`src/rtl/game_state_ctrl.sv`:
```
// Frame-rate game sequencer: attract / start / play / pause / over / win flow driven by vsync frame ticks.
// Optional pause feature is compiled in with `define PAUSE_EN.
module game_state_ctrl #(
    parameter int WIN_SCORE    = 9,
    parameter int OVER_FRAMES  = 180,
    parameter int RESET_FRAMES = 2,
    parameter int FLASH_FRAMES = 30
) (
    input  logic       clk,
    input  logic       reset,
    input  logic       vsync,
    input  logic       start_btn,
    input  logic       pause_btn,
    input  logic [1:0] lives,
    input  logic [3:0] score,
    output logic [2:0] state,
    output logic       game_run,
    output logic       game_reset,
    output logic       flash,
    output logic       frame_tick
);

    typedef enum logic [2:0] {
        ST_ATTRACT = 3'd0,
        ST_START   = 3'd1,
        ST_PLAYING = 3'd2,
        ST_PAUSED  = 3'd3,
        ST_OVER    = 3'd4,
        ST_WIN     = 3'd5
    } state_t;

    localparam logic [3:0] WIN_LIM   = 4'(WIN_SCORE);
    localparam logic [7:0] OVER_LIM  = 8'(OVER_FRAMES);
    localparam logic [7:0] RESET_LIM = 8'(RESET_FRAMES);
    localparam logic [7:0] FLASH_LIM = 8'(FLASH_FRAMES);

    function automatic logic [7:0] sat_inc(input logic [7:0] v);
        return (v == 8'hFF) ? v : v + 8'd1;
    endfunction

    function automatic logic is_flash_state(input state_t s);
        return (s == ST_ATTRACT) || (s == ST_OVER) || (s == ST_WIN);
    endfunction

    logic       vsync_d;
    logic       start_s1, start_s2, start_h1, start_h2;
    logic       start_edge;
    logic       pause_edge;
    state_t     state_q, state_nxt;
    logic [7:0] frame_cnt, frame_inc;
    logic [7:0] flash_cnt;

    // Frame tick and start-button synchronizer / per-tick history
    always_ff @(posedge clk or posedge reset) begin
        if (reset) begin
            vsync_d    <= 1'b0;
            frame_tick <= 1'b0;
            start_s1   <= 1'b0;
            start_s2   <= 1'b0;
            start_h1   <= 1'b0;
            start_h2   <= 1'b0;
        end else begin
            vsync_d    <= vsync;
            frame_tick <= vsync & ~vsync_d;
            start_s1   <= start_btn;
            start_s2   <= start_s1;
            if (frame_tick) begin
                start_h1 <= start_s2;
                start_h2 <= start_h1;
            end
        end
    end

    // Edge: pressed on this tick (two high samples) but not on the previous one
    assign start_edge = frame_tick & start_s2 & start_h1 & ~start_h2;

`ifdef PAUSE_EN
    logic pause_s1, pause_s2, pause_h1, pause_h2;

    always_ff @(posedge clk or posedge reset) begin
        if (reset) begin
            pause_s1 <= 1'b0;
            pause_s2 <= 1'b0;
            pause_h1 <= 1'b0;
            pause_h2 <= 1'b0;
        end else begin
            pause_s1 <= pause_btn;
            pause_s2 <= pause_s1;
            if (frame_tick) begin
                pause_h1 <= pause_s2;
                pause_h2 <= pause_h1;
            end
        end
    end

    assign pause_edge = frame_tick & pause_s2 & pause_h1 & ~pause_h2;
`else
    logic pause_unused;
    assign pause_unused = pause_btn;
    assign pause_edge   = 1'b0;
`endif

    assign frame_inc = sat_inc(frame_cnt);

    always_comb begin
        state_nxt = state_q;
        case (state_q)
            ST_ATTRACT: if (start_edge) state_nxt = ST_START;
            ST_START:   if (frame_tick && (frame_inc >= RESET_LIM)) state_nxt = ST_PLAYING;
            ST_PLAYING: begin
                if (frame_tick) begin
                    if (lives == 2'd0)          state_nxt = ST_OVER;
                    else if (score >= WIN_LIM)  state_nxt = ST_WIN;
                    else if (pause_edge)        state_nxt = ST_PAUSED;
                end
            end
`ifdef PAUSE_EN
            ST_PAUSED:  if (pause_edge) state_nxt = ST_PLAYING;
`endif
            ST_OVER: begin
                if (start_edge)                                     state_nxt = ST_START;
                else if (frame_tick && (frame_inc >= OVER_LIM))     state_nxt = ST_ATTRACT;
            end
            ST_WIN:     if (start_edge) state_nxt = ST_START;
            default:    state_nxt = ST_ATTRACT;
        endcase
    end

    // State register, registered outputs, frame and flash counters
    always_ff @(posedge clk or posedge reset) begin
        if (reset) begin
            state_q    <= ST_ATTRACT;
            game_run   <= 1'b0;
            game_reset <= 1'b0;
            frame_cnt  <= 8'd0;
            flash_cnt  <= 8'd0;
            flash      <= 1'b0;
        end else begin
            state_q    <= state_nxt;
            game_run   <= (state_nxt == ST_PLAYING);
            game_reset <= (state_nxt == ST_START);

            if (state_nxt != state_q)
                frame_cnt <= 8'd0;
            else if (frame_tick)
                frame_cnt <= frame_inc;

            // The tick that enters a banner state does not count toward the blink period
            if (!is_flash_state(state_nxt)) begin
                flash_cnt <= 8'd0;
                flash     <= 1'b0;
            end else if (frame_tick && is_flash_state(state_q)) begin
                if (sat_inc(flash_cnt) >= FLASH_LIM) begin
                    flash_cnt <= 8'd0;
                    flash     <= ~flash;
                end else begin
                    flash_cnt <= flash_cnt + 8'd1;
                end
            end
        end
    end

    assign state = state_q;

endmodule

```
`config.mk`:
```
export PLATFORM = asap7
export DESIGN_NAME = game_state_ctrl
export DESIGN_NICKNAME = d
export VERILOG_FILES = /design/src/rtl/game_state_ctrl.sv
export SDC_FILE = /design/constraint.sdc
export NUM_CORES = 1
export LEC_CHECK = 0
export BUFFER_PORTS_ARGS = -buffer_cell BUFx4_ASAP7_75t_R
export CAP_MARGIN = 40
export CORE_MARGIN = 0.5
export CORE_UTILIZATION = 58
export CORNER = BC
export DETAILED_ROUTE_END_ITERATION = 10
export GPL_TIMING_DRIVEN = 0
export PLACE_DENSITY_LB_ADDON = 0.12
export SYNTH_ARGS = -nofsm -noshare
export SYNTH_HDL_FRONTEND = slang
export SYNTH_SLANG_ARGS = --single-unit
export TNS_END_PERCENT = 5
```
`constraint.sdc`:
```
# times in ps, capacitances in fF
create_clock -name clk -period 330 [get_ports clk]
set_clock_uncertainty 5 [all_clocks]
set_input_delay 49.5 -clock clk [delete_from_list [all_inputs] [get_ports clk]]
set_output_delay 49.5 -clock clk [all_outputs]
set_load 2 [all_outputs]
```
`asap7_excerpts/config.mk`:
```
# Excerpt of asap7/config.mk
# A value set with ?= is a default, which the design's own settings replace.
export DONT_USE_CELLS          = *x1p*_ASAP7* *xp*_ASAP7*
export DONT_USE_CELLS          += SDF* ICG*
export MIN_ROUTING_LAYER       ?= M2
export MIN_CLK_ROUTING_LAYER   ?= M4
export MAX_ROUTING_LAYER       ?= M7
```
`asap7_excerpts/tech.lef`:
```
# Excerpt of asap7/lef/asap7_tech_1x_201209.lef
LAYER M2
  TYPE ROUTING ;
  DIRECTION HORIZONTAL ;
  WIDTH 0.018 ;
  PITCH 0.045 0.036 ;
END M2
LAYER M3
  TYPE ROUTING ;
  DIRECTION VERTICAL ;
  PITCH 0.036 ;
  WIDTH 0.018 ;
END M3
LAYER M4
  TYPE ROUTING ;
  DIRECTION HORIZONTAL ;
  PITCH 0.048 ;
  WIDTH 0.024 ;
END M4
LAYER M5
  TYPE ROUTING ;
  DIRECTION VERTICAL ;
  PITCH 0.048 ;
  WIDTH 0.024 ;
END M5
LAYER M6
  TYPE ROUTING ;
  DIRECTION HORIZONTAL ;
  PITCH 0.064 ;
  WIDTH 0.032 ;
END M6
LAYER M7
  TYPE ROUTING ;
  DIRECTION VERTICAL ;
  PITCH 0.064 ;
  WIDTH 0.032 ;
  TYPE ROUTING ;
  DIRECTION VERTICAL ;
END M7
# Excerpt of asap7/lef/asap7sc7p5t_28_R_1x_220121a.lef
SITE asap7sc7p5t
  CLASS CORE ;
  SIZE 0.054 BY 0.270 ;
END asap7sc7p5t
```
`asap7_excerpts/setRC.tcl`:
```
# Excerpt of asap7/setRC.tcl
# Resistance in kohm and capacitance in fF, per um of wire. Final timing uses extracted values instead.
set_layer_rc -layer M2 -resistance 4.62311E-02 -capacitance 1.84542E-01
set_layer_rc -layer M3 -resistance 3.63251E-02 -capacitance 1.53955E-01
set_layer_rc -layer M4 -resistance 2.03083E-02 -capacitance 1.89434E-01
set_layer_rc -layer M5 -resistance 1.93005E-02 -capacitance 1.71593E-01
set_layer_rc -layer M6 -resistance 1.18619E-02 -capacitance 1.76146E-01
set_layer_rc -layer M7 -resistance 1.25311E-02 -capacitance 1.47030E-01
set_wire_rc -signal -resistance 3.23151E-02 -capacitance 1.73323E-01
set_wire_rc -clock -resistance 5.13971E-02 -capacitance 1.44549E-01
```
`asap7_excerpts/cells.lib`:
```
/* An excerpt, not the whole library; the values are those that the flow read. Cells: for some kinds
   of gate, the type with the most total area after synthesis (run 1). It also covers part of the
   worst setup path after synthesis (run 1). Delay tables are given for some arcs of that path, cut
   to the rows and columns near its slews and loads. Where several tables fit an arc's edges, the
   slowest sets its delay; tables that set no delay on this path are left out. Units and nominal
   conditions, the same in each file, are given once. Other cells, attributes and tables are
   omitted. */
/* asap7/lib/NLDM/asap7sc7p5t_AO_RVT_FF_nldm_211120.lib.gz */
library (asap7sc7p5t_AO_RVT_FF_nldm_211120) {
  delay_model : table_lookup;
  capacitive_load_unit (1,ff);
  leakage_power_unit : "1pW";
  time_unit : "1ps";
  voltage_unit : "1V";
  nom_temperature : 0;
  nom_voltage : 0.77;
  operating_conditions (PVT_0P77V_0C) {
    process : 1;
    temperature : 0;
    voltage : 0.77;
  }
  lu_table_template (delay_template_7x7_x1) {
    variable_1 : input_net_transition;
    variable_2 : total_output_net_capacitance;
  }
  cell (AO221x1_ASAP7_75t_R) {
    area : 0.1458;
    pin (Y) {
      direction : output;
      function : "(A1 * A2) + (B1 * B2) + (C)";
      timing () {
        related_pin : "B1";
        timing_sense : positive_unate;
        timing_type : combinational;
        when : "(A1 * !A2 * B2 * !C)";
        cell_fall (delay_template_7x7_x1) {
          index_1 ("5, 10");
          index_2 ("0.72, 1.44");
          values ( \
            "18.9433, 21.4987", \
            "20.1739, 22.728" \
          );
        }
      }
    }
    pin (A1) {
      direction : input;
      capacitance : 0.524398;
      rise_capacitance : 0.51688;
      fall_capacitance : 0.524398;
    }
    pin (A2) {
      direction : input;
      capacitance : 0.490212;
      rise_capacitance : 0.487368;
      fall_capacitance : 0.490212;
    }
    pin (B1) {
      direction : input;
      capacitance : 0.570435;
      rise_capacitance : 0.570421;
      fall_capacitance : 0.570435;
    }
    pin (B2) {
      direction : input;
      capacitance : 0.537586;
      rise_capacitance : 0.537586;
      fall_capacitance : 0.532511;
    }
    pin (C) {
      direction : input;
      capacitance : 0.534412;
      rise_capacitance : 0.526688;
      fall_capacitance : 0.534412;
    }
  }
}
/* asap7/lib/NLDM/asap7sc7p5t_INVBUF_RVT_FF_nldm_220122.lib.gz */
library (asap7sc7p5t_INVBUF_RVT_FF_nldm_211120) {
  lu_table_template (delay_template_7x7_x1) {
    variable_1 : input_net_transition;
    variable_2 : total_output_net_capacitance;
  }
  cell (BUFx6f_ASAP7_75t_R) {
    area : 0.1458;
    pin (Y) {
      direction : output;
      function : "A";
      timing () {
        related_pin : "A";
        timing_sense : positive_unate;
        timing_type : combinational;
        cell_fall (delay_template_7x7_x1) {
          index_1 ("5, 10, 20");
          index_2 ("2.88, 5.76");
          values ( \
            "11.6621, 13.293", \
            "13.3651, 14.9841", \
            "16.4406, 18.0847" \
          );
        }
      }
    }
    pin (A) {
      direction : input;
      capacitance : 1.33316;
      rise_capacitance : 1.33316;
      fall_capacitance : 1.32962;
    }
  }
}
/* asap7/lib/NLDM/asap7sc7p5t_OA_RVT_FF_nldm_211120.lib.gz */
library (asap7sc7p5t_OA_RVT_FF_nldm_211120) {
  lu_table_template (delay_template_7x7_x1) {
    variable_1 : input_net_transition;
    variable_2 : total_output_net_capacitance;
  }
  cell (OA211x2_ASAP7_75t_R) {
    area : 0.11664;
    pin (Y) {
      direction : output;
      function : "(A1 * B * C) + (A2 * B * C)";
      timing () {
        related_pin : "A2";
        timing_sense : positive_unate;
        timing_type : combinational;
        cell_fall (delay_template_7x7_x1) {
          index_1 ("5, 10");
          index_2 ("1.44, 2.88, 5.76");
          values ( \
            "22.2619, 25.0591, 29.6048", \
            "23.5575, 26.3436, 30.8953" \
          );
        }
      }
      timing () {
        related_pin : "B";
        timing_sense : positive_unate;
        timing_type : combinational;
        when : "(A1 * A2 * C)";
        cell_fall (delay_template_7x7_x1) {
          index_1 ("5, 10");
          index_2 ("1.44, 2.88");
          values ( \
            "25.5709, 28.4498", \
            "27.1545, 30.0301" \
          );
        }
      }
    }
    pin (A1) {
      direction : input;
      capacitance : 0.541166;
      rise_capacitance : 0.536639;
      fall_capacitance : 0.541166;
    }
    pin (A2) {
      direction : input;
      capacitance : 0.570419;
      rise_capacitance : 0.570067;
      fall_capacitance : 0.570419;
    }
    pin (B) {
      direction : input;
      capacitance : 0.437017;
      rise_capacitance : 0.437017;
      fall_capacitance : 0.430291;
    }
    pin (C) {
      direction : input;
      capacitance : 0.447261;
      rise_capacitance : 0.447261;
      fall_capacitance : 0.439142;
    }
  }
}
/* asap7/lib/NLDM/asap7sc7p5t_SIMPLE_RVT_FF_nldm_211120.lib.gz */
library (asap7sc7p5t_SIMPLE_RVT_FF_nldm_250407) {
  lu_table_template (delay_template_7x7) {
    variable_1 : input_net_transition;
    variable_2 : total_output_net_capacitance;
  }
  cell (AND3x1_ASAP7_75t_R) {
    area : 0.08748;
    cell_leakage_power : 64.4823;
    leakage_power () {
      value : 64.4823;
    }
    pin (Y) {
      direction : output;
      function : "(A * B * C)";
    }
    pin (A) {
      direction : input;
      capacitance : 0.653322;
      rise_capacitance : 0.652422;
      fall_capacitance : 0.653322;
    }
    pin (B) {
      direction : input;
      capacitance : 0.612447;
      rise_capacitance : 0.612447;
      fall_capacitance : 0.601276;
    }
    pin (C) {
      direction : input;
      capacitance : 0.645417;
      rise_capacitance : 0.645417;
      fall_capacitance : 0.633478;
    }
  }
  cell (OR3x1_ASAP7_75t_R) {
    area : 0.08748;
    cell_leakage_power : 72.8067;
    leakage_power () {
      value : 72.8067;
    }
    pin (Y) {
      direction : output;
      function : "(A) + (B) + (C)";
      timing () {
        related_pin : "B";
        timing_sense : positive_unate;
        timing_type : combinational;
        cell_fall (delay_template_7x7) {
          index_1 ("20, 40, 80");
          index_2 ("1.44, 2.88, 5.76");
          values ( \
            "25.0305, 29.2927, 36.6892", \
            "28.6273, 33.0291, 40.5594", \
            "34.216, 38.7115, 46.3394" \
          );
        }
      }
    }
    pin (A) {
      direction : input;
      capacitance : 0.653695;
      rise_capacitance : 0.653695;
      fall_capacitance : 0.652467;
    }
    pin (B) {
      direction : input;
      capacitance : 0.613187;
      rise_capacitance : 0.60146;
      fall_capacitance : 0.613187;
    }
    pin (C) {
      direction : input;
      capacitance : 0.646268;
      rise_capacitance : 0.633163;
      fall_capacitance : 0.646268;
    }
  }
  cell (OR4x2_ASAP7_75t_R) {
    area : 0.11664;
    pin (Y) {
      direction : output;
      function : "(A) + (B) + (C) + (D)";
      timing () {
        related_pin : "B";
        timing_sense : positive_unate;
        timing_type : combinational;
        cell_fall (delay_template_7x7) {
          index_1 ("20, 40");
          index_2 ("1.44, 2.88, 5.76");
          values ( \
            "32.9434, 36.2135, 41.4584", \
            "37.3771, 40.6596, 45.8911" \
          );
        }
      }
    }
    pin (A) {
      direction : input;
      capacitance : 0.656953;
      rise_capacitance : 0.656953;
      fall_capacitance : 0.655805;
    }
    pin (B) {
      direction : input;
      capacitance : 0.61397;
      rise_capacitance : 0.602273;
      fall_capacitance : 0.61397;
    }
    pin (C) {
      direction : input;
      capacitance : 0.611683;
      rise_capacitance : 0.599487;
      fall_capacitance : 0.611683;
    }
    pin (D) {
      direction : input;
      capacitance : 0.629715;
      rise_capacitance : 0.616013;
      fall_capacitance : 0.629715;
    }
  }
}
/* asap7/lib/NLDM/asap7sc7p5t_SEQ_RVT_FF_nldm_220123.lib */
library (asap7sc7p5t_SEQ_RVT_FF_nldm_220123) {
  lu_table_template (delay_template_7x7) {
    variable_1 : input_net_transition;
    variable_2 : total_output_net_capacitance;
  }
  cell (DFFASRHQNx1_ASAP7_75t_R) {
    area : 0.37908;
    leakage_power () {
      value : 190.671;
    }
    pin (QN) {
      direction : output;
      function : "IQN";
      timing () {
        related_pin : "CLK";
        timing_sense : non_unate;
        timing_type : rising_edge;
        cell_fall (delay_template_7x7) {
          index_1 ("5, 10");
          index_2 ("1.44, 2.88, 5.76");
          values ( \
            "40.4407, 46.7566, 56.3899", \
            "41.9779, 48.2945, 57.9249" \
          );
        }
      }
    }
    pin (CLK) {
      direction : input;
      capacitance : 0.503152;
      rise_capacitance : 0.503152;
      fall_capacitance : 0.502958;
    }
    pin (D) {
      direction : input;
      capacitance : 0.623429;
      rise_capacitance : 0.623429;
      fall_capacitance : 0.620511;
    }
    pin (RESETN) {
      direction : input;
      capacitance : 0.802909;
      rise_capacitance : 0.802909;
      fall_capacitance : 0.800303;
    }
    pin (SETN) {
      direction : input;
      capacitance : 1.16446;
      rise_capacitance : 1.16211;
      fall_capacitance : 1.16446;
    }
    ff (IQN,IQNN) {
      clear : "!SETN";
      clocked_on : "CLK";
      next_state : "!D";
      preset : "!RESETN";
    }
  }
}
```
; Yosys cells after proc, flatten, opt, wreduce, memory -nomap -nowiden
; Cells that the tools add are included.
[word_totals]
regBits = 28
latch_bits = 0
mem_bits_rw = 0
romBits = 0
input_bits = 11
word_cells = 69
n_memories = 0
[classes]
addsub = 2
mul = 0
div_mod_pow = 0
n_lt_le_gt_ge = 4
n_eq_ne = 13
shifts = 0
n_mux = 18
bitwise = 7
reduce_logical = 13
[op_table]
columns = operator, n
row1 = $mux W8, 7
row2 = $mux W3, 7
row3 = $add A8 B1 Y8 const B, 2
row4 = $eq A8 B8 Y1 const B, 2
row5 = $eq A3 B3 Y1 const B, 4
row6 = $pmux W3 S4, 1
row7 = $ge A8 B2 Y1 const B, 1
row8 = $ge A8 B5 Y1 const B, 1
row9 = $ge A8 B8 Y1 const B, 1
row10 = $eq A3 B1 Y1 const B, 2
row11 = $eq A3 B2 Y1 const B, 2
row12 = $logic_not A3 Y1, 2
row13 = $and A1 B1 Y1, 4
row14 = $ge A4 B4 Y1 const B, 1
row15 = $logic_or A1 B1 Y1, 4
row16 = $ne A2 B1 Y1 const B, 2
row17 = $logic_and A1 B1 Y1, 3
row18 = $mux W1, 3
row19 = $ne A3 B3 Y1, 1
row20 = $not A1 Y1, 3
row21 = $logic_not A2 Y1, 1
row22 = $reduce_and A2 Y1, 1
row23 = $reduce_bool A2 Y1, 1
row24 = $reduce_or A2 Y1, 1

; Logic depth before layout (Yosys ltp)
; Gate-level depths: netlist (run 1).
[logic_depth]
depth_word = 12
ltp_mapped = 9
depth_no_buf = 6

; Worst setup path after synthesis (run 1)
; No wires, ideal clock.
[synth_path]
path_kind = register -> register
from = reg frame_cnt[1]
to = reg frame_cnt[1]
setup_ps = 5.9
arrival_ps = 237.3
required_ps = 319.1
setup_slack_ps = 81.8
stages_incl_launch_ff = 9
n_path_buf = 2
period_less_slack_ps = 248.2
cell_sequence = DFFASRHQNx1 OR4x2 OR3x1 OR2x2 AO221x1 BUFx6f OA211x2 BUFx6f OA211x2
[synth_via]
elab_chain_len = 9
[synth_lines]
columns = element, line_no
row1 = "start, declared", 50  ; logic [7:0] frame_cnt, frame_inc;
row2 = "start signal, assigned", 146  ; frame_cnt <= frame_inc;
row3 = $add A8 B1 Y8 / $eq A8 B8 Y1 (equally long branches), 38  ; return (v == 8'hFF) ? v : v + 8'd1;
row4 = $mux W8 (*), 38
row5 = $ge A8 B8 Y1, 122  ; else if (frame_tick && (frame_inc >= OVER_LIM)) state_nxt = ST_ATTRACT;
row6 = $logic_and A1 B1 Y1, 122
row7 = $mux W3, 122
row8 = $mux W3, 121  ; if (start_edge) state_nxt = ST_START;
row9 = $pmux W3 S4 (*), 107  ; case (state_q)
row10 = net state_nxt[2], 49  ; state_t state_q, state_nxt;
row11 = $ne A3 B3 Y1 (*), 143  ; if (state_nxt != state_q)
row12 = $mux W8 / $reduce_bool A2 Y1 (equally long branches), n/a
; The timed path passes the listed nets; every way through them passes the cells marked *. The select of a mux whose other input is x is not followed.
; A chain may end at the register's enable or synchronous reset.

; Final worst setup path (run 1)
[layout_path]
from = reg frame_cnt[1]
to = reg frame_cnt[2]
; Same word-level chain as after synthesis.

; The excerpt's cells in the synthesized netlist (run 1)
[synth_cells_by_type]
columns = cell, n, area_um2
row1 = DFFASRHQNx1, 24, 9.098
row2 = AND3x1, 15, 1.312
row3 = OR3x1, 11, 0.962
row4 = OA211x2, 8, 0.933
row5 = BUFx6f, 3, 0.437
row6 = OR4x2, 2, 0.233
row7 = AO221x1, 1, 0.146
row8 = types not in the excerpt (20), 89, 7.567
row9 = all cells, 153, 20.689

; Cell delays on the worst setup path before layout (run 1)
; No wires, ideal clock.
[synth_path_start]
path_kind = register -> register
launch_clock_arrival_ps = 0.0
[synth_arcs]
columns = cell, pins, edge_in_out, in_slew_ps, fanout, output_load_fF, arc_delay_ps, out_arrival_ps
row1 = DFFASRHQNx1, CLK -> QN, rise -> fall, 0.0, 5, 4.13, 49.4, 49.4
row2 = OR4x2, B -> Y, fall -> fall, 32.7, 7, 5.26, 43.4, 92.8
row3 = OR3x1, B -> Y, fall -> fall, 22.2, 3, 2.29, 28.0, 120.7
row4 = OR2x2, B -> Y, fall -> fall, 16.3, 2, 1.65, 20.0, 140.7
row5 = AO221x1, B1 -> Y, fall -> fall, 8.6, 1, 1.33, 22.0, 162.7
row6 = BUFx6f, A -> Y, fall -> fall, 11.8, 3, 1.76, 13.3, 176.0
row7 = OA211x2, A2 -> Y, fall -> fall, 5.0, 1, 1.33, 22.0, 198.0
row8 = BUFx6f, A -> Y, fall -> fall, 11.0, 8, 4.48, 14.6, 212.6
row9 = OA211x2, B -> Y, fall -> fall, 7.3, 1, 0.62, 24.6, 237.3
[synth_capture]
arrival_ps = 237.3
required_ps = 319.1
setup_slack_ps = 81.8

==> results of run 1 <==
==> cells by family after synthesis <==
| logic type | share of synthesized area [%] |
|---|---|
| flops | 43.97 |
| xor+xnor | 1.550 |
| buf+inv | 8.809 |
| compound gates | 17.48 |
| other cells | 0.2114 |
| simple gates | 27.98 |
==> final cells by class <==
class                           instances  share of cell area [%]
Buffer                                  9                   3.649
Clock buffer                            3                  0.8829
Inverter                               21                   3.708
Multi-Input combinational cell         98                   39.26
Sequential cell                        24                   36.73
Tap cell                               42                   4.944
Tie cell                               24                   4.238
Timing Repair Buffer                   16                   6.592
==> power by group through the flow <==
stage / clock (mW) / sequential [mW] / combinational [mW]
floorplan: 0 / 0.152 / 0.180
global placement: 0 / 0.154 / 0.206
detailed placement: 0 / 0.156 / 0.208
CTS: 0.0442 / 0.153 / 0.209
global route: 0.0468 / 0.155 / 0.217
finish: 0.0432 / 0.153 / 0.209
==> state kept, by name (all words and copies together), names as in the netlist <==
signal / count
flash: 1
flash_cnt: 5
frame_cnt: 8
frame_tick: 1
game_reset: 1
game_run: 1
start_h1: 1
start_h2: 1
start_s1: 1
start_s2: 1
state: 2
vsync_d: 1
==> stage by stage <==
step | area [um2] | setup WS, ps | power, mW | hold WS (ps) | util, %
final | 24.77 | 67.00 | 0.4061 | 9.966 | 74.22
after global routing | 24.77 | 64.40 | 0.4183 | 7.500 | 74.22
after CTS | 24.77 | 69.73 | 0.4063 | 9.367 | 74.22
after detailed placement | 24.55 | 71.15 | 0.3641 | 27.64 | 73.57
after global placement | 24.55 | 74.22 | 0.3600 | 26.40 | 73.57
after floorplan | 21.70 | 81.79 | 0.3313 | 25.83 | -
==> cell usage in the layout (no fill, tap or decap), types with 3 or more instances in the layout <==
cell type,count
BUFx4,16
BUFx6f,3
INVx1,21
OR4x1,4
OR3x1,11
NAND2x1,10
OA21x2,6
OA211x2,8
OR2x2,6
NOR2x1,3
AND3x1,15
DFFASRHQNx1,24
AND2x2,6
AO21x1,9
OAI21x1,4
TIEHIx1,24
BUFx2,7
AND4x1,3
==> routing by layer <==
metal	up-vias	share of wire (%)	GRT usage (%)	routed length, um
M1	586	-	-	-
M6	0	0	0	0
M3	86	54	20.74	193
M5	0	2.0	2.608	7
M7	-	0	0	0
M4	10	8.4	1.804	30
M2	800	35	21.02	124
==> synthesized netlist by cell type (2+ instances only) <==
cell,instances,area share [%]
OAI21x1,4,2.3
OR4x2,2,1.1
BUFx6f,3,2.1
XNOR2x2,2,1.6
DFFASRHQNx1,24,44
AND3x1,15,6.3
AO32x1,2,1.1
OR4x1,4,2.0
OA211x2,8,4.5
AO21x1,9,3.8
NAND2x1,10,4.2
NOR2x1,3,1.3
BUFx2,4,1.4
OR2x2,6,2.5
OA21x2,6,3.0
OR3x1,11,4.7
AND2x2,6,2.5
INVx1,21,4.4
AND4x1,3,1.5
BUFx3,2,0.85
OR3x4,2,1.3
==> worst paths after layout <==
kind | endpoint | slack (ps) | startpoint
setup / recovery | frame_cnt[2] | 67 | frame_cnt[1]
hold / removal | start_s1 | 10 | start_btn
setup reg to reg | frame_cnt[2] | 67 | frame_cnt[1]
hold reg to reg | start_s2 | 28 | start_s1
max in group asynchronous | frame_cnt[1] | 248 | reset
min in group asynchronous | frame_tick | 46 | reset
==> critical path: cells and delay by family (launching register included) <==
kind	cells	cell delay (ps)
flip-flops	1	59
buffers and inverters	2	29
AND/OR/NAND/NOR	3	97
AO/OA/AOI/OAI	3	70
==> reports/results.tsv, run 1 <==
metric	value	unit
diodes	0	
path_cells	OR4x2 -> OR3x1 -> OR2x2 -> AO221x1 -> BUFx6f -> OA211x2 -> BUFx6f -> OA211x2	
ys_types	27	
layout-drive-gt1-share	30.77	%
synthFlopType	DFFASRHQNx1	
io_buffers	16	
start_kind	flop	
cts_tree	done	
fmax	3.802	GHz
synth.yosys.seq_area_share	43.97	%
grt_max_degree	25	
required	360	ps
outcome	finished clean	
grt_pass1_vias	1447	
nets	208	
period_share	79.70	%
cts.htree.levels	1	
avgViaCountPerCell	6.253	
ff2ff_path_depth	8	
clock_latency	35	ps
slew_headroom	52.93	%
power_frac_clock	10.6	%
routed_wirelength	356	um
multiInputGateArea	9.725	um2
nFillCells	182	
endpoint_kind	flop	
cts_buffer_depth	2	
drv_slew	0	
ys_ff_latch	24	
rows	21	
hold_buffers	0	
hold_depth	1	
gp_congestion	0.5158	
drt_iter0_drc	21	
route.detailed.drc	0	
setup_viol	0	
dieHeight	6.972	um
numCtsBuffers	3	
hold_viol	0	
synthArstFlopShare	100.0	%
clockRootBuffer	BUFx2	
dieArea	48.61	um2
p_sw	152.2	uW
hold_path.class	in2reg	
syn_inst	153	
seqPwrFrac	37.8	%
place_inst	234	
area_growth_syn_to_layout	19.73	%
cts-resized-gates	0	
drv_cap	0	
tns	0	ps
final_antenna_net_count	0	
power_frac_comb	51.6	%
synth_area_per_cell	0.1352	um2
critPathMaxFanout	8	
tightestPinTransition	150.6	ps
drt_pre_antenna_iters	4	
die_w	6.972	um
grt_pass1_wl	593	um
grt_usage	9.461	%
critPathArrivalTime	293	ps
crit_slowest_cell	DFFASRHQNx1	
pin_count	18	
ys.warnings.count	1	
wire_per_inst	1.502	um
dr_total_vias	1482	
start_util	61.99	%
max_stage_delay	59	ps
criticalPathCategory	reg2reg	
core_area	33.37	um2
p_int	253.8	uW
finalNonFillerCells	237	
clk_pin_slew_worst_paths	27	ps
clock-sinks	24	
synth_area	20.69	um2
swShare	37.48	%
ff_latch_area	9.098	um2
p_leak	12.94	nW
powerDensity	16390	mW/mm2
vdd_ir_drop_max	9180	uV
dp_hpwl	271.4	um
gr-total-overflow	0	
rsz0062_at_grt	false	
layout_min_cycle_time	263.0	ps
cts_setup_buffers	0	
Note: power is estimated with default switching activity, not from simulation.
==> run 2, diff against run 1 <==
ABC_AREA = 1   (was default)
CORE_UTILIZATION = 53   (was 58)
clock period = 233 ps   (was 330 ps; I/O delays follow)
==> reports/results.tsv, run 2 <==
metric	value	unit
ys_types	27	
dieArea	63.04	um2
criticalPathCategory	reg2reg	
ys_ff_latch	24	
final_antenna_net_count	0	
area_growth_syn_to_layout	24.50	%
synth_top_area_cell	DFFASRHQNx1	
ff2ff_path_depth	13	
layout-drive-gt1-share	32.68	%
hp-start	start_btn	
p_total	641.5	uW
drv_slew	0	
regMostFlops	frame_cnt	
start_util	55.15	%
grt_pass1_vias	1646	
rsz0062_at_grt	true	
die_w	7.940	um
diodes	0	
ys.warnings.count	1	
period_share	110.4	%
numCtsBuffers	3	
cts_buffer_depth	2	
drt_pre_antenna_iters	3	
hold_path.class	in2reg	
critPathMaxFanout	5	
yosys-top-cells-count	INVx1, NOR2x1, DFFASRHQNx1	
fmax	3.888	GHz
avgViaCountPerCell	5.619	
synth.area.top_cells	DFFASRHQNx1, NOR2x1, OAI21x1	
clock_latency	37	ps
slew_headroom	53.39	%
cts.htree.levels	1	
largest_reg_flops	8	
dp_hpwl	301.4	um
timing.final.ws_setup	-24.18	ps
pin_count	18	
setup_viol	14	
hold_ws	4.167	ps
synth.yosys.seq_area_share	35.64	%
synthArstFlopShare	100.0	%
gp_congestion	0.5071	
synthFlopType	DFFASRHQNx1	
synth_area	25.53	um2
nets	269	
io_buffers	16	
core_area	46.29	um2
routed_wirelength	395	um
clock-sinks	24	
synth_area_per_cell	0.1283	um2
start_kind	flop	
route.detailed.drc	0	
final_core_util	68.66	%
r2r_start	frame_cnt[0]	
cts_tree	done	
drt_iter0_drc	24	
hold_depth	2	
endpoint_kind	flop	
reg2reg_slack	-24	ps
final_cell_mix	INVx1, NOR2x1, DFFASRHQNx1, TIEHIx1, NAND2x1	
layout_min_cycle_time	257.2	ps
tightestPinTransition	149.2	ps
synth_most_common_cell	INVx1	
multiInputGateArea	14.84	um2
min_to	start_s1	
rows	25	
reg2reg_to	flash_cnt[2]	
p_leak	18.47	nW
ff_latch_area	9.098	um2
grt_max_degree	25	
clockRootBuffer	BUFx2	
grt_usage	8.871	%
dr_total_vias	1725	
syn_inst	199	
clk_pin_slew_worst_paths	32	ps
drv_cap	0	
violations	setup timing	
grt_pass1_wl	686	um
vdd_ir_drop_max	5932	uV
dieHeight	7.940	um
nFillCells	265	
critPathArrivalTime	277	ps
wire_per_inst	1.287	um
hold_viol	0	
powerDensity	20180	mW/mm2
gr-total-overflow	0	
synth_top_area_share	35.64	%
layout_commonest_cell	INVx1	
outcome	complete, but fails checks	
required	253	ps
run 2: report_power, final:
part           switching, mW  total [mW]  internal, mW  leakage (nW)
Clock                 0.0507      0.0709        0.0202         0.179
Sequential            0.0236       0.178         0.154          2.57
Combinational          0.222       0.393         0.171          15.7
run 2: layout make-up:
type | instances | share of cell area [%]
buffer | 4 | 1.468
clock buffer | 3 | 0.6881
clock inverter | 1 | 0.2294
inverter | 33 | 4.679
multi-input combinational | 137 | 46.70
sequential | 24 | 28.62
tap | 50 | 4.587
tie | 24 | 3.303
timing repair buffer | 31 | 9.725
run 2: worst max path at each step:
stage / start / end
after floorplan: frame_cnt[0] / flash_cnt[1]
after global placement: frame_cnt[0] / frame_cnt[0]
after detailed placement: frame_cnt[0] / frame_cnt[0]
after CTS: frame_cnt[0] / flash_cnt[2]
after global routing: frame_cnt[2] / flash_cnt[2]
final: frame_cnt[0] / flash_cnt[2]
run 2: per-stage QoR:
stage	cell area [um2]	setup WS, ps	std cells	setup TNS (ps)
2_1_floorplan	26.54	-23.14	222	-290.2
6_report	31.78	-24.18	307	-207.3
3_5_place_dp	29.63	-44.28	288	-570.3
4_1_cts	31.73	-24.69	307	-221.2
3_3_place_gp	29.63	-43.17	288	-557.3
5_1_grt	31.78	-33.45	307	-328.7
run 2: routing by layer:
metal  vias up  wire length, um  GRT usage [%]
M1         711                -              -
M2         953              161          21.18
M3          54              202          18.19
M4           7               26          1.741
M5           0                4          1.823
M6           0                0              0
M7           -                0              0
run 2: critical path, cell delays in order (launching register included):
cell and delay (ps):
DFFASRHQNx1 53, NOR2x2 18, NAND2x2 14, BUFx6f 15, XOR2x2 26, NAND2x1 9, NAND2x1 11, OAI21x1 8
NAND2x1 10, AOI21x1 9, AOI21x1 25, BUFx3 20, NAND3x1 7, OAI21x1 10
run 2: logic make-up (layout without fill, tap and decap cells):
group / Yosys count / in the layout / synth area share [%]
compound gates: 45 / 45 / 19.07
buf+inv: 37 / 72 / 7.539
flops: 24 / 24 / 35.64
xor+xnor: 8 / 8 / 5.083
other cells: 1 / 24 / 0.1713
simple gates: 84 / 84 / 32.50
run 2: repair_timing:
item	CTS	global route
hold endpoints to repair	2	0
setup buffers	13	0
gates resized for setup	7	1
endpoints found under the setup margin	14	14
hold buffers	2	0
pin swaps	16	5
==> run 3, diff against run 2 <==
ABC_AREA = default   (was 1)
CORE_UTILIZATION = 52   (was 53)
==> reports/results.tsv, run 3 (synthesis gave the netlist of run 1 again) <==
metric	value	unit
outcome	finished clean	
wire_per_inst	1.470	um
start_util	53.19	%
largest_reg_flops	8	
max_stage_delay	49	ps
finalNonFillerCells	249	
dp_hpwl	267.2	um
vdd_ir_drop_max	6208	uV
route.detailed.drc	0	
layout-drive-gt1-share	34.48	%
grt_pass1_vias	1494	
final_antenna_net_count	0	
path_cells	BUFx3 -> OA211x2 -> AND3x4 -> OR4x1 -> AO21x1 -> OA211x2 -> OA211x2	
reg2reg_slack	3	ps
worst-path-buf-inv	1	
drt-m2-wl	137	um
clock_latency	35	ps
hold_viol	0	
grt_usage	9.356	%
place_inst	238	
powerDensity	23020	mW/mm2
numCtsBuffers	3	
hold_path.class	in2reg	
routed_wirelength	366	um
slew_headroom	53.87	%
gr-total-overflow	0	
fmax	4.342	GHz
dr_total_vias	1513	
diodes	0	
crit_top_cell	OA211x2	
p_leak	13.48	nW
rows	23	
nFillCells	228	
drv_slew	0	
critPathArrivalTime	260	ps
area_growth_syn_to_layout	23.33	%
crit_family	compound AO/OA/AOI/OAI gates	
drt_pre_antenna_iters	3	
grt_pass1_wl	615	um
required	262	ps
critPathMaxFanout	8	
setup_viol	0	
m4WireLength	20	um
endpoint_kind	flop	
cts_buffer_depth	2	
regMostFlops	frame_cnt	
io_buffers	16	
wl_m3	198	um
period_share	98.83	%
drt_iter0_drc	14	
clockRootBuffer	BUFx2	
ff2ff_path_depth	7	
cts_tree	done	
crit_slowest_cell	DFFASRHQNx1	
dieHeight	7.307	um
grt_max_degree	25	
cp.depth	7	
start_kind	flop	
clk_pin_slew_worst_paths	28	ps
nets	216	
die_w	7.307	um
drv_cap	0	
pin_count	18	
tns	0	ps
layout_min_cycle_time	230.3	ps
criticalPathCategory	reg2reg	
cts.htree.levels	1	
core_area	38.90	um2
hold_depth	2	
clock-sinks	24	
tightestPinTransition	147.6	ps
avgViaCountPerCell	6.076	
dieArea	53.39	um2
gp_congestion	0.5033	
final_cell_mix	DFFASRHQNx1, TIEHIx1, INVx1, BUFx4, AND3x1	
run 3: cell types whose count changed in the layout (fill, tap and decap cells not counted), sizes merged, moves of 10 or more:
cell	delta
AND3	+10
AOI21	-11
INV	-13
NAND2	-13
NOR2	-28
OAI21	-11
OR3	+11
run 3: per-stage QoR:
step                      total power, mW  hold WS, ps  setup slack [ps]  utilization (%)  instance area (um2)
after floorplan                    0.4693        19.98            -15.21                -                21.70
after CTS                          0.5643        6.119            -1.128            64.77                25.19
final                              0.5874        6.845             2.716            65.59                25.52
after detailed placement           0.5164        26.87            -27.00            63.42                24.67
after global routing               0.6041        5.311          -0.05621            65.59                25.52
after global placement             0.5115        26.57            -23.43            63.42                24.67
run 3: timing repair:
item,4_1_cts,5_1_grt
gates resized for setup,1,1
endpoints found under the setup margin,15,9
pin swaps,6,5
hold endpoints to repair,2,0
setup buffers,5,4
hold buffers,2,0
run 3: layer usage:
metal,share of wire [%],vias up,global-route usage [%]
M1,-,602,-
M2,37,835,20.45
M3,54,64,20.18
M4,5.5,12,1.723
M5,2.7,0,3.223
M6,0,0,0
M7,0,-,0
run 3: final timing paths:
path / from / end
worst max-delay path: frame_cnt[1] / frame_cnt[0]
worst min-delay path: start_btn / start_s1
worst max register to register: frame_cnt[1] / frame_cnt[0]
worst min register to register: start_s1 / start_s2
max in group asynchronous: reset / frame_tick
min in group asynchronous: reset / frame_cnt[3]
run 3: power breakdown:
| part | switching [mW] | internal [mW] |
|---|---|---|
| sequential | 0.0352 | 0.175 |
| combinational | 0.141 | 0.174 |
| clock | 0.0439 | 0.0177 |
| total | 0.220 | 0.367 |
run 3: worst register-to-register path: cells and delay by family, from the launching register on:
family          cells  stage delay, ps
simple gates        2              49
flops               1              49
buf+inv             1              20
compound gates      4             107
run 3: area by class of cell:
type,count,area [um2],area share [%]
Clock buffer,3,0.2187,0.8571
Sequential cell,24,9.098,35.66
Multi-Input combinational cell,98,9.842,38.57
Buffer,6,0.4666,1.829
Tap cell,46,1.341,5.257
Inverter,21,0.9331,3.657
Tie cell,24,1.050,4.114
Timing Repair Buffer,27,2.566,10.06
